### config.mk
export PLATFORM = asap7
export DESIGN_NAME = anita3_trigger_pattern_buffer
export DESIGN_NICKNAME = d
export VERILOG_FILES = /design/src/rtl/anita3_trigger_pattern_buffer.sv
export SDC_FILE = /design/constraint.sdc
export NUM_CORES = 1
export LEC_CHECK = 0
export CAP_MARGIN = 10
export CORE_MARGIN = 1
export CORE_UTILIZATION = 60
export CORNER = BC
export CTS_CLUSTER_DIAMETER = 50
export DETAILED_ROUTE_END_ITERATION = 10
export DONT_BUFFER_PORTS = 1
export PLACE_DENSITY_LB_ADDON = 0.3
export SETUP_SLACK_MARGIN = 30.0
export SLEW_MARGIN = 20
export SYNTH_ARGS = -nofsm -noshare
export SYNTH_HDL_FRONTEND = slang
export SYNTH_SLANG_ARGS = --single-unit
### constraint.sdc
# times in ps, capacitances in fF
create_clock -name clk250_i -period 575 [get_ports clk250_i]
set_input_delay 0 -clock clk250_i [delete_from_list [all_inputs] [get_ports clk250_i]]
set_output_delay 0 -clock clk250_i [all_outputs]
set_load 1 [all_outputs]
### src/rtl/anita3_trigger_pattern_buffer.sv
// rtl/anita3_trigger_pattern_buffer.sv - trigger phi-pattern capture FIFO with FWFT pop interface
//
// Captures the {H,V} phi pattern, holdoff count and event number on each rising
// edge of trig_i into a 2**DEPTH_LOG2 entry FIFO and presents the head entry on
// a registered first-word-fall-through output stage.
//
// Optional feature macro: ANITA3_TRIG_BUF_TIMESTAMP_EN
//   defined   : free-running TS_BITS counter sampled per entry, shown on timestamp_o
//   undefined : no timestamp storage, timestamp_o is constant 0
//
// Ports:
//   clk250_i    - 250 MHz trigger clock
//   rst_n_i     - asynchronous active-low reset
//   trig_i      - trigger (pulse or level), rising edge captures
//   phi_i       - phi pattern, sampled on the trig_i rising cycle
//   count_i     - holdoff trigger count, sampled with phi_i
//   rd_i        - pop request; ignored while valid_o is low
//   valid_o     - head entry present on phi_o/count_o/evnum_o/timestamp_o
//   full_o      - FIFO holds 2**DEPTH_LOG2 entries
//   overflow_o  - sticky, at least one trigger was dropped
//   dropped_o   - dropped trigger count, saturating at 255
module anita3_trigger_pattern_buffer #(
    parameter int NUM_PHI    = 16,
    parameter int DEPTH_LOG2 = 3,
    parameter int EVN_BITS   = 16,
    parameter int TS_BITS    = 24
) (
    input  logic                   clk250_i,
    input  logic                   rst_n_i,
    input  logic                   trig_i,
    input  logic [2*NUM_PHI-1:0]   phi_i,
    input  logic [7:0]             count_i,
    input  logic                   rd_i,
    output logic                   valid_o,
    output logic [2*NUM_PHI-1:0]   phi_o,
    output logic [7:0]             count_o,
    output logic [EVN_BITS-1:0]    evnum_o,
    output logic [TS_BITS-1:0]     timestamp_o,
    output logic                   full_o,
    output logic                   overflow_o,
    output logic [7:0]             dropped_o
);
    localparam int PHI_W = 2 * NUM_PHI;
    localparam int DEPTH = 1 << DEPTH_LOG2;
    localparam int CW    = DEPTH_LOG2 + 1;
`ifdef ANITA3_TRIG_BUF_TIMESTAMP_EN
    localparam int ENTRY_W = PHI_W + 8 + EVN_BITS + TS_BITS;
`else
    localparam int ENTRY_W = PHI_W + 8 + EVN_BITS;
`endif

    localparam logic [DEPTH_LOG2-1:0] PTR_ONE  = 1;
    localparam logic [CW-1:0]         CNT_ONE  = 1;
    localparam logic [CW-1:0]         CNT_FULL = CW'(DEPTH);
    localparam logic [EVN_BITS-1:0]   EVN_ONE  = 1;

    logic                  trig_q, trig_d;
    logic [EVN_BITS-1:0]   evn_q, evn_d;
    logic [DEPTH_LOG2-1:0] wr_ptr_q, wr_ptr_d;
    logic [DEPTH_LOG2-1:0] rd_ptr_q, rd_ptr_d;
    logic [CW-1:0]         cnt_q, cnt_d;
    logic                  full_q, full_d;
    logic                  valid_q, valid_d;
    logic [ENTRY_W-1:0]    head_q, head_d;
    logic                  overflow_q, overflow_d;
    logic [7:0]            dropped_q, dropped_d;
    logic [ENTRY_W-1:0]    mem_q [DEPTH];

    logic                  wr, pop, wr_acc;
    logic [CW-1:0]         cnt_after_pop;
    logic [ENTRY_W-1:0]    wr_entry;

`ifdef ANITA3_TRIG_BUF_TIMESTAMP_EN
    localparam logic [TS_BITS-1:0] TS_ONE = 1;
    logic [TS_BITS-1:0] ts_q, ts_d;

    always_comb begin
        ts_d = ts_q + TS_ONE;
    end

    always_ff @(posedge clk250_i or negedge rst_n_i) begin
        if (!rst_n_i) ts_q <= '0;
        else          ts_q <= ts_d;
    end

    assign wr_entry    = {ts_q, evn_q, count_i, phi_i};
    assign timestamp_o = head_q[PHI_W+8+EVN_BITS +: TS_BITS];
`else
    assign wr_entry    = {evn_q, count_i, phi_i};
    assign timestamp_o = '0;
`endif

    always_comb begin
        trig_d     = trig_i;
        wr         = trig_i & ~trig_q;
        pop        = rd_i & valid_q;
        // A pop frees a slot in the same cycle, so a full FIFO still accepts.
        wr_acc     = wr & (~full_q | pop);
        evn_d      = wr ? evn_q + EVN_ONE : evn_q;
        wr_ptr_d   = wr_acc ? wr_ptr_q + PTR_ONE : wr_ptr_q;
        rd_ptr_d   = pop ? rd_ptr_q + PTR_ONE : rd_ptr_q;
        overflow_d = overflow_q | (wr & ~wr_acc);
        dropped_d  = dropped_q;
        if (wr && !wr_acc && dropped_q != 8'hFF) dropped_d = dropped_q + 8'd1;

        cnt_d = cnt_q;
        if (wr_acc && !pop)      cnt_d = cnt_q + CNT_ONE;
        else if (!wr_acc && pop) cnt_d = cnt_q - CNT_ONE;
        full_d = (cnt_d == CNT_FULL);

        // Output stage looks only at entries already in memory (pre-write count),
        // which gives the one-cycle registered write-to-output latency.
        cnt_after_pop = pop ? cnt_q - CNT_ONE : cnt_q;
        valid_d       = (cnt_after_pop != '0);
        head_d        = valid_d ? mem_q[rd_ptr_d] : head_q;
    end

    always_ff @(posedge clk250_i or negedge rst_n_i) begin
        if (!rst_n_i) begin
            trig_q     <= 1'b0;
            evn_q      <= '0;
            wr_ptr_q   <= '0;
            rd_ptr_q   <= '0;
            cnt_q      <= '0;
            full_q     <= 1'b0;
            valid_q    <= 1'b0;
            head_q     <= '0;
            overflow_q <= 1'b0;
            dropped_q  <= '0;
        end else begin
            trig_q     <= trig_d;
            evn_q      <= evn_d;
            wr_ptr_q   <= wr_ptr_d;
            rd_ptr_q   <= rd_ptr_d;
            cnt_q      <= cnt_d;
            full_q     <= full_d;
            valid_q    <= valid_d;
            head_q     <= head_d;
            overflow_q <= overflow_d;
            dropped_q  <= dropped_d;
        end
    end

    // Storage needs no reset: occupancy and valid gate every read.
    always_ff @(posedge clk250_i) begin
        if (wr_acc) mem_q[wr_ptr_q] <= wr_entry;
    end

    assign valid_o    = valid_q;
    assign phi_o      = head_q[PHI_W-1:0];
    assign count_o    = head_q[PHI_W +: 8];
    assign evnum_o    = head_q[PHI_W+8 +: EVN_BITS];
    assign full_o     = full_q;
    assign overflow_o = overflow_q;
    assign dropped_o  = dropped_q;
endmodule
==> results, run 1 <==
- The worst vdd rail ir drop is 7170 uV.
- The post-synthesis sequential area ratio is 0.431.
- The instance count after placement with tap cells included is approximately 3000.
- The number of antenna diodes in the final layout is 0.
- The clock net in this run drives a total of between 500 and 600 sinks.
- The clock input transition at the sequential cells of the worst setup and hold paths is approximately 16 ps.
- The row count is 93.
- Setup repair after global routing left no endpoint under its margin.
- The path class of the tightest hold or removal check is input port to register.
- The area share of the leading cell type in the synthesized netlist is 0.339.
- Clock tree synthesis inserted a total of 28 buffers.
- The clock period minus final worst setup slack is 407 ps.
- The cell occurring most often along the worst timing path is BUFx6f_ASAP7_75t_R.
- The largest individual stage delay along the critical path comes from the cell INVx3_ASAP7_75t_R.
- In this run, the number of DRC markers left after iteration 0 of detailed routing was about 610.
- Dividing the detail-routed wire length by the instance count gives around 2.6 um.
- The worst min-delay path startpoint is phi_i[26].
- Compared with the post-synthesis result, the final layout area differs by 9.11%.
- The final setup violation count is 0.
- The critical path class is register to register.
- The minimum setup slack among reg-to-reg paths is ~170 ps.
- The cell count after synthesis came out at about 2900.
- The hold slack is just over 2 ps.
- The first global-routing pass estimated approximately 14 mm of wire.
- The areal power density over the cells is around 20000 nW/um^2.
- The core outline area is about 640 um^2.
- Buffers added to address setup during post-CTS repair amount to 0.
- The routed design has between 8 and 9 mm of wire.
- The routed via count divided by cell count is around 8.2.
- The critical path endpoint category is a register.
- The initial standard-cell utilization of the core is 0.607.
- Counting distinct cell types in the post-synthesis netlist gives 34.
- Of all cell types, the one taking the most synthesized area is DFFHQNx1_ASAP7_75t_R.
- The depth of the worst hold-timing path is 7.
- At the worst endpoint, the arrival time is between 400 and 500 ps.
- The die height is around 27 um.
- The number of slew-limit violations in the final report came to 0.
- Across the routed clock network, the largest skew measured is around 9.5 ps.
- The register bit count reported by yosys is around 540.
- In this run the horizontal extent of the chip is approximately 27 um.
- The finished layout holds roughly 3400 standard cells, fillers aside.
- In the final layout, the share of cells above drive strength 1 is 0.279.
- Port buffering added 0 buffers.
- The startpoint of the most critical register-to-register path is rd_ptr_q[0].
- For this run, the number of Yosys warnings is 1.
- The number of ports placed on the die boundary is 135.
- The synthesized netlist occupies a cell area of 386 um^2.
- The number of nets in the final layout is between 3000 and 4000.
- The global-route usage over all layers is 0.140.
- The critical path startpoint category is a register.
- The total power draw is between 8000 and 9000 uW.
- The cell count of the worst reg-to-reg path is 8.
- The final-report hold violation count is 0.
- At the pin with the least slew margin, the transition time is approximately 220 ps.
- Walking the worst path, the cells encountered are BUFx6f > INVx3 > AO21x2 > NAND2x2 > BUFx6f > AOI211x1 > AO21x1 > OA211x2.
- The remaining antenna violation count after routing is 0.
- The number of buffers on the longest clock path is 3.
- The placed wire-length estimate after detailed placement is between 4 and 5 mm.
- The clock latency on the worst-skew pair is a little under 80 ps.
- Yosys attributes the largest share of cell area to DFFHQNx1_ASAP7_75t_R 34%, AO21x1_ASAP7_75t_R 9.8%, DFFASRHQNx1_ASAP7_75t_R 9.2%, NOR2x1_ASAP7_75t_R 6.6%, AOI21x1_ASAP7_75t_R 5.4%.
- Entering global routing, the biggest net connects 84 pins.
- The max-capacitance violation count is 0.
- Global routing finished with a remaining overflow of 0.
- The tightest slew margin relative to the limit is 0.302.
- Clock tree synthesis selected as its root buffer the cell BUFx8_ASAP7_75t_R.
- The first-pass iteration count of the detailed router is 4.
- For this design the static power due to leakage is ~0.24 uW.
- The mean cell area of the mapped netlist is 0.134 um^2.
- The data required time at the worst endpoint is around 640 ps.
- Timing would allow up to 2460 MHz.
- The number of H-tree levels is 1.
- The path with the worst hold slack has its endpoint at mem_q[1][26].
- The count of vias placed by the detailed router is about 28000.
- The number of global-route vias before repair is roughly 26000.
- The number of design rule violations left after detail routing is 0.
- At the end of routability-driven placement, the weighted congestion stood at approximately 0.56.
- The number of buffers inserted by hold repair at cts is approximately 370.
- In this run the worst path has a maximum fanout of 68.
- On the worst path, the slowest cell contributes a delay of 55 ps.
- The run finished with clean final reports.
- The full die area is around 750 um^2.
- The period utilization is 0.708.
- The clock tree from TritonCTS is built.
- The setup TNS after final layout is 0 ps.
- The end of the worst register-to-register path is head_q[49].
[layout by cell type, fill, tap and decap left out, drive strengths merged]
master,n
AND3,126
AND2,175
DFFASRHQN,94
XNOR2,14
NAND2,169
AOI21,180
OR5,2
TIEHI,94
XOR2,12
OA211,104
AO222,8
AND5,1
OR3,27
TIELO,24
NOR2,291
OAI22,112
BUF,448
AO22,2
DFFHQN,448
AO21,432
AO32,48
OR4,54
INV,139
OR2,68
AOI211,56
OAI21,13
OA21,16
[metrics by stage]
step / cell area [um^2] / setup slack [ps] / util
3_3_place_gp: 381 / 208 / 0.599
4_1_cts: 420 / 201 / 0.660
6_report: 421 / 168 / 0.662
2_1_floorplan: 391 / 322 / -
3_5_place_dp: 381 / 200 / 0.599
5_1_grt: 421 / 174 / 0.662
[Yosys cell counts]
| cell type | number |
|---|---|
| OAI21x1_ASAP7_75t_R | 13 |
| OR5x1_ASAP7_75t_R | 2 |
| OR4x2_ASAP7_75t_R | 3 |
| BUFx3_ASAP7_75t_R | 6 |
| OR2x2_ASAP7_75t_R | 67 |
| AO21x1_ASAP7_75t_R | 432 |
| AND3x1_ASAP7_75t_R | 126 |
| TIELOx1_ASAP7_75t_R | 1 |
| BUFx6f_ASAP7_75t_R | 1 |
| INVx2_ASAP7_75t_R | 2 |
| AO32x1_ASAP7_75t_R | 48 |
| NAND2x2_ASAP7_75t_R | 1 |
| OAI22x1_ASAP7_75t_R | 112 |
| NOR2x1_ASAP7_75t_R | 291 |
| AND2x2_ASAP7_75t_R | 175 |
| OR3x4_ASAP7_75t_R | 4 |
| OA21x2_ASAP7_75t_R | 16 |
| DFFHQNx1_ASAP7_75t_R | 448 |
| DFFASRHQNx1_ASAP7_75t_R | 94 |
| AOI211x1_ASAP7_75t_R | 56 |
| AND5x1_ASAP7_75t_R | 1 |
| OR4x1_ASAP7_75t_R | 51 |
| OR3x1_ASAP7_75t_R | 23 |
| INVx1_ASAP7_75t_R | 126 |
| TIEHIx1_ASAP7_75t_R | 1 |
| AOI21x1_ASAP7_75t_R | 180 |
| AO222x2_ASAP7_75t_R | 8 |
| OR2x4_ASAP7_75t_R | 1 |
| XOR2x2_ASAP7_75t_R | 12 |
| NAND2x1_ASAP7_75t_R | 168 |
| AO22x1_ASAP7_75t_R | 2 |
| BUFx2_ASAP7_75t_R | 280 |
| OA211x2_ASAP7_75t_R | 104 |
| XNOR2x2_ASAP7_75t_R | 14 |
[flip-flops by register name, indices dropped and copies added, names as in the netlist]
| name | count |
|---|---|
| dropped_o | 8 |
| mem_q | 448 |
| wr_ptr_q | 3 |
| trig_q | 1 |
| overflow_o | 1 |
| rd_ptr_q | 3 |
| head_q | 56 |
| valid_o | 1 |
| evn_q | 16 |
| cnt_q | 4 |
| full_o | 1 |
[logic make-up (layout without fill, tap and decap cells)]
logic type             count (synthesis)  count (layout)  synth area share
AND/OR/NAND/NOR                      913             913             0.210
flip-flops                           542             542             0.431
other                                  2             118          0.000227
XOR/XNOR                              26              26            0.0108
AO/OA/AOI/OAI                        971             971             0.279
buffers and inverters                415             587            0.0692
[how the worst max path moves through the flow]
stage	endpoint	depth (start not counted)	start
after CTS	head_q[10]	7	rd_ptr_q[0]
after detailed placement	head_q[10]	7	rd_ptr_q[0]
final	head_q[49]	8	rd_ptr_q[0]
after global placement	head_q[24]	7	rd_ptr_q[0]
after global routing	head_q[12]	7	rd_ptr_q[0]
after floorplan	evn_q[14]	6	trig_q
[metal layers]
metal | track usage | routed length (um) | part of all wire
M7 | 0 | 0 | 0
M6 | 0 | 0 | 0
M5 | 0.0166 | 179 | 0.020
M4 | 0.0303 | 1110 | 0.13
M3 | 0.312 | 4620 | 0.52
M2 | 0.319 | 3000 | 0.34
[critical path: cells and delay by family, from the launching register on]
| kind | cells | cell delay [ps] |
|---|---|---|
| buffers and inverters | 3 | 128 |
| and+or+nand+nor | 1 | 16 |
| DFF | 1 | 46 |
| AOI/OAI and AO/OA | 4 | 116 |
[final cells by class]
type	instances	area, um^2
clock buffers	41	11.3
clock inverters	11	0.919
fillers	3028	215
inverters	128	5.64
multi-input cells	1910	193
flip-flops and latches	542	166
well taps	233	6.79
tie cells	118	5.16
repair buffers	407	31.7
[report_power, final]
part / internal (uW) / switching (uW) / total [uW]
combinational: 1940 / 1790 / 3730
clock: 568 / 517 / 1080
sequential: 2740 / 735 / 3470
total: 5250 / 3040 / 8290
No activity file was read; power rests on OpenSTA's default activity.
==> run 2, diff against run 1 <==
==> constraint.sdc (replaced) <==
# times in ps, capacitances in fF
create_clock -name clk250_i -period 400 [get_ports clk250_i]
set_input_delay 0 -clock clk250_i [delete_from_list [all_inputs] [get_ports clk250_i]]
set_output_delay 0 -clock clk250_i [all_outputs]
set_load 1 [all_outputs]
==> run 2 against run 1 <==
Compared with the run above:
- sequential share of layout area fell by 0.36 points
- largest cell class unchanged
- combinational power rose by 45%
- power rose by 45%
- sequential cell count did not move
- sequential power rose by 44%
- largest power group unchanged
- first-iteration DRC count rose by 2.4%
- the flow now finishes with violations (max-slew violations)
==> results, run 2 (synthesis gave the netlist of run 1 again) <==
- After detailed routing, the number of vias per cell comes to slightly above 8.
- The clock passes through at most 3 buffers.
- The full die area is 748 um^2.
- The max-capacitance violation count is 0.
- In the final layout, the share of cells above drive strength 1 is 0.288.
- TritonCTS built the clock tree.
- The worst min-delay path startpoint is count_i[4].
- The analysis attributes to cell leakage a power of 0.247 uW.
- In this design, the stage delay of the slowest critical-path cell is roughly 80 ps.
- The final setup violation count is 0.
- Clock tree synthesis found a total of 542 sinks.
- In this run the critical register-to-register path is captured at head_q[5].
- For the worst flop-to-flop path, the logic depth is 5.
- In the layout the commonest cells are 448 x DFFHQNx1_ASAP7_75t_R, 431 x AO21x1_ASAP7_75t_R, 388 x BUFx2_ASAP7_75t_R.
- The clock period minus final worst setup slack is about 380 ps.
- Summed over all nets, the half-perimeter wirelength after detailed placement is 5.04 mm.
- For this design, the CTS-stage hold fixing added 387 buffers.
- The dominant delay contributor by cell family on the critical path is compound AO/OA/AOI/OAI gates.
- The worst-path maximum fanout is 105.
- In this run the tightest slew margin relative to its limit is -0.0746.
- The most frequent standard cell in the layout excluding fill and tap cells is DFFHQNx1_ASAP7_75t_R.
- The initial utilization of the core area, before any placement, comes to 0.607.
- VDD sags by at most roughly 12000 uV.
- The number of flip-flops in the largest register is roughly 450.
- STA classifies the critical path startpoint as a register.
- The count of vias placed by the detailed router is between 20000 and 30000.
- The clock input transition at the sequential cells of the worst setup and hold paths is roughly 16 ps.
- The largest clock skew in the final design is ~9.8 ps.
- The final-report hold violation count is 0.
- The number of nets in the final layout is approximately 3200.
- The cell occurring most often along the worst timing path is OA211x2_ASAP7_75t_R.
- The M2 demand-to-capacity share in global routing is 0.334.
- The startpoint of the most critical register-to-register path is rd_ptr_q[0].
- The critical path is of the register to register type.
- The post-CTS setup buffer count is 0.
- The class of the tightest hold or removal check is input port to register.
- The setup TNS after final layout is 0 ps.
- Across every metal layer, demand over resource in global routing totals 0.145.
- After floorplanning, the core was divided into 93 placement rows.
- The critical path startpoint is rd_ptr_q[0].
- The worst path meets setup with slightly below 20 ps of slack.
- The root buffer cell chosen for the clock tree is BUFx8_ASAP7_75t_R.
- The first detailed-routing pass took 4 iterations.
- The number of H-tree levels is 1.
- Buffers placed on the I/O ports in this run total 0.
- The area growth from synthesis to layout is 10.1%.
- In the routed design, unresolved DRC markers number 0.
- The placement-stage worst setup slack is 89.1 ps.
- In this run the standard cell core region covers between 600 and 700 um^2.
- The areal power density over the cells is approximately 28000 nW/um^2.
- The flow ran to the end, but the final reports show violations.
- For hold timing, the worst endpoint is mem_q[7][36].
- Together, buffers and inverters on the worst path number 1.
- STA classifies the critical path endpoint as a register.
- The number of clock buffers added by TritonCTS is 29.
- The number of global-route vias before repair is about 26000.
- In this run the number of cells on the critical path is 5.
- The routed wire length per instance is roughly 2.7 um.
- At the pin with the least slew margin, the transition time is ~340 ps.
- The number of placed instances, taps included, is 2988.
- The largest registers in the layout are mem_q (448), head_q (56), evn_q (16).
- The detail route stage leaves a number of antenna-violating nets equal to 0.
- Setup repair after global routing left no endpoint under its margin.
- The achievable frequency is ~2600 MHz.
- Entering global routing, the biggest net connects ~110 pins.
- The layer with the highest usage after global routing is M2.
- For this run the aggregate overflow at the end of global routing stands at 0.
- For the worst setup path, the data required time is between 400 and 500 ps.
- The clock latency on the worst-skew pair is between 70 and 80 ps.
- The worst hold path passes through 7 cells.
- The period utilization is 0.951.
- The final weighted congestion in routability-driven placement is between 0.5 and 0.6.
- The final reports fail on max-slew violations.
- In the global route stage, M4 resource usage came out at 0.0285.
- The width of the die is ~27 um.
- The first global-routing pass estimated approximately 14 mm of wire.
- The register with the highest flop count is mem_q.
- The cell with the largest stage delay on the worst path is DFFASRHQNx1_ASAP7_75t_R.
- In this run the count of I/O pins placed on the die edge is 135.
- Setup slack on the worst reg-to-reg path comes out at slightly below 20 ps.
- From bottom edge to top edge, the die measures around 27 um.
- The design draws around 12000 uW.
- After detailed routing, the total wire length is slightly above 9 mm.
- For this run, global-route usage on M3 was measured as 0.316.
- The antenna diode instance count is 0.
- Walking the worst path, the cells encountered are BUFx6f > OA211x2 > AO21x1 > OR4x1 > OA211x2.
- The number of slew-limit violations in the final report is 40.
- The arrival time at the worst endpoint is between 400 and 500 ps.
- The count of non-filler cells in the finished layout is 3429.
- For this block, the initial DRC count from the detailed router was around 630.
-- run 2: changes by cell type in the layout (fill, tap and decap cells not counted), moves of 2 or more --
cell	before	now
BUFx24_ASAP7_75t_R	2	0
BUFx12_ASAP7_75t_R	4	9
INVx3_ASAP7_75t_R	8	5
BUFx6f_ASAP7_75t_R	14	26
BUFx2_ASAP7_75t_R	369	388
BUFx8_ASAP7_75t_R	5	7
BUFx3_ASAP7_75t_R	21	31
BUFx4f_ASAP7_75t_R	5	2
BUFx16f_ASAP7_75t_R	28	26
-- run 2: final cells by class --
class,instances,area (um^2)
fillers,2998,211
multi-input cells,1910,193
flip-flops and latches,542,166
repair buffers,444,34.9
clock buffers,45,11.8
well taps,233,6.79
inverters,128,5.64
tie cells,118,5.16
clock inverters,9,1.08
-- run 2: power by group --
part / switching [uW] / internal, uW / total, uW
clock network: 750 / 847 / 1600
registers: 1070 / 3940 / 5010
logic: 2580 / 2830 / 5420
total: 4400 / 7620 / 12000
-- run 2: worst max path at each step --
stage	endpoint	slack, ps
after floorplan	evn_q[14]	147
after global placement	head_q[24]	94
after detailed placement	head_q[37]	89
after CTS	head_q[53]	84
after global routing	head_q[0]	67
final	head_q[5]	20
-- run 2: stage by stage --
step	area [um^2]	hold slack [ps]	utilization
after global routing	425	1.88	0.668
after CTS	425	0.201	0.668
after global placement	383	-9.79	0.603
after floorplan	391	-16.9	-
after detailed placement	383	-9.65	0.603
final	425	3.99	0.668
-- run 2: routing by layer --
metal	vias up	part of all wire	wire, um
M7	-	0.00055	5
M6	2	0.00033	3
M5	5	0.024	217
M4	211	0.13	1210
M3	2133	0.51	4700
M2	15700	0.33	3020
M1	10300	-	-
-- run 2: tightest hold or removal path, delay by kind of cell --
| family | cells | cell delay (ps) |
|---|---|---|
| buf+inv | 6 | 77 |
| compound gates | 1 | 18 |
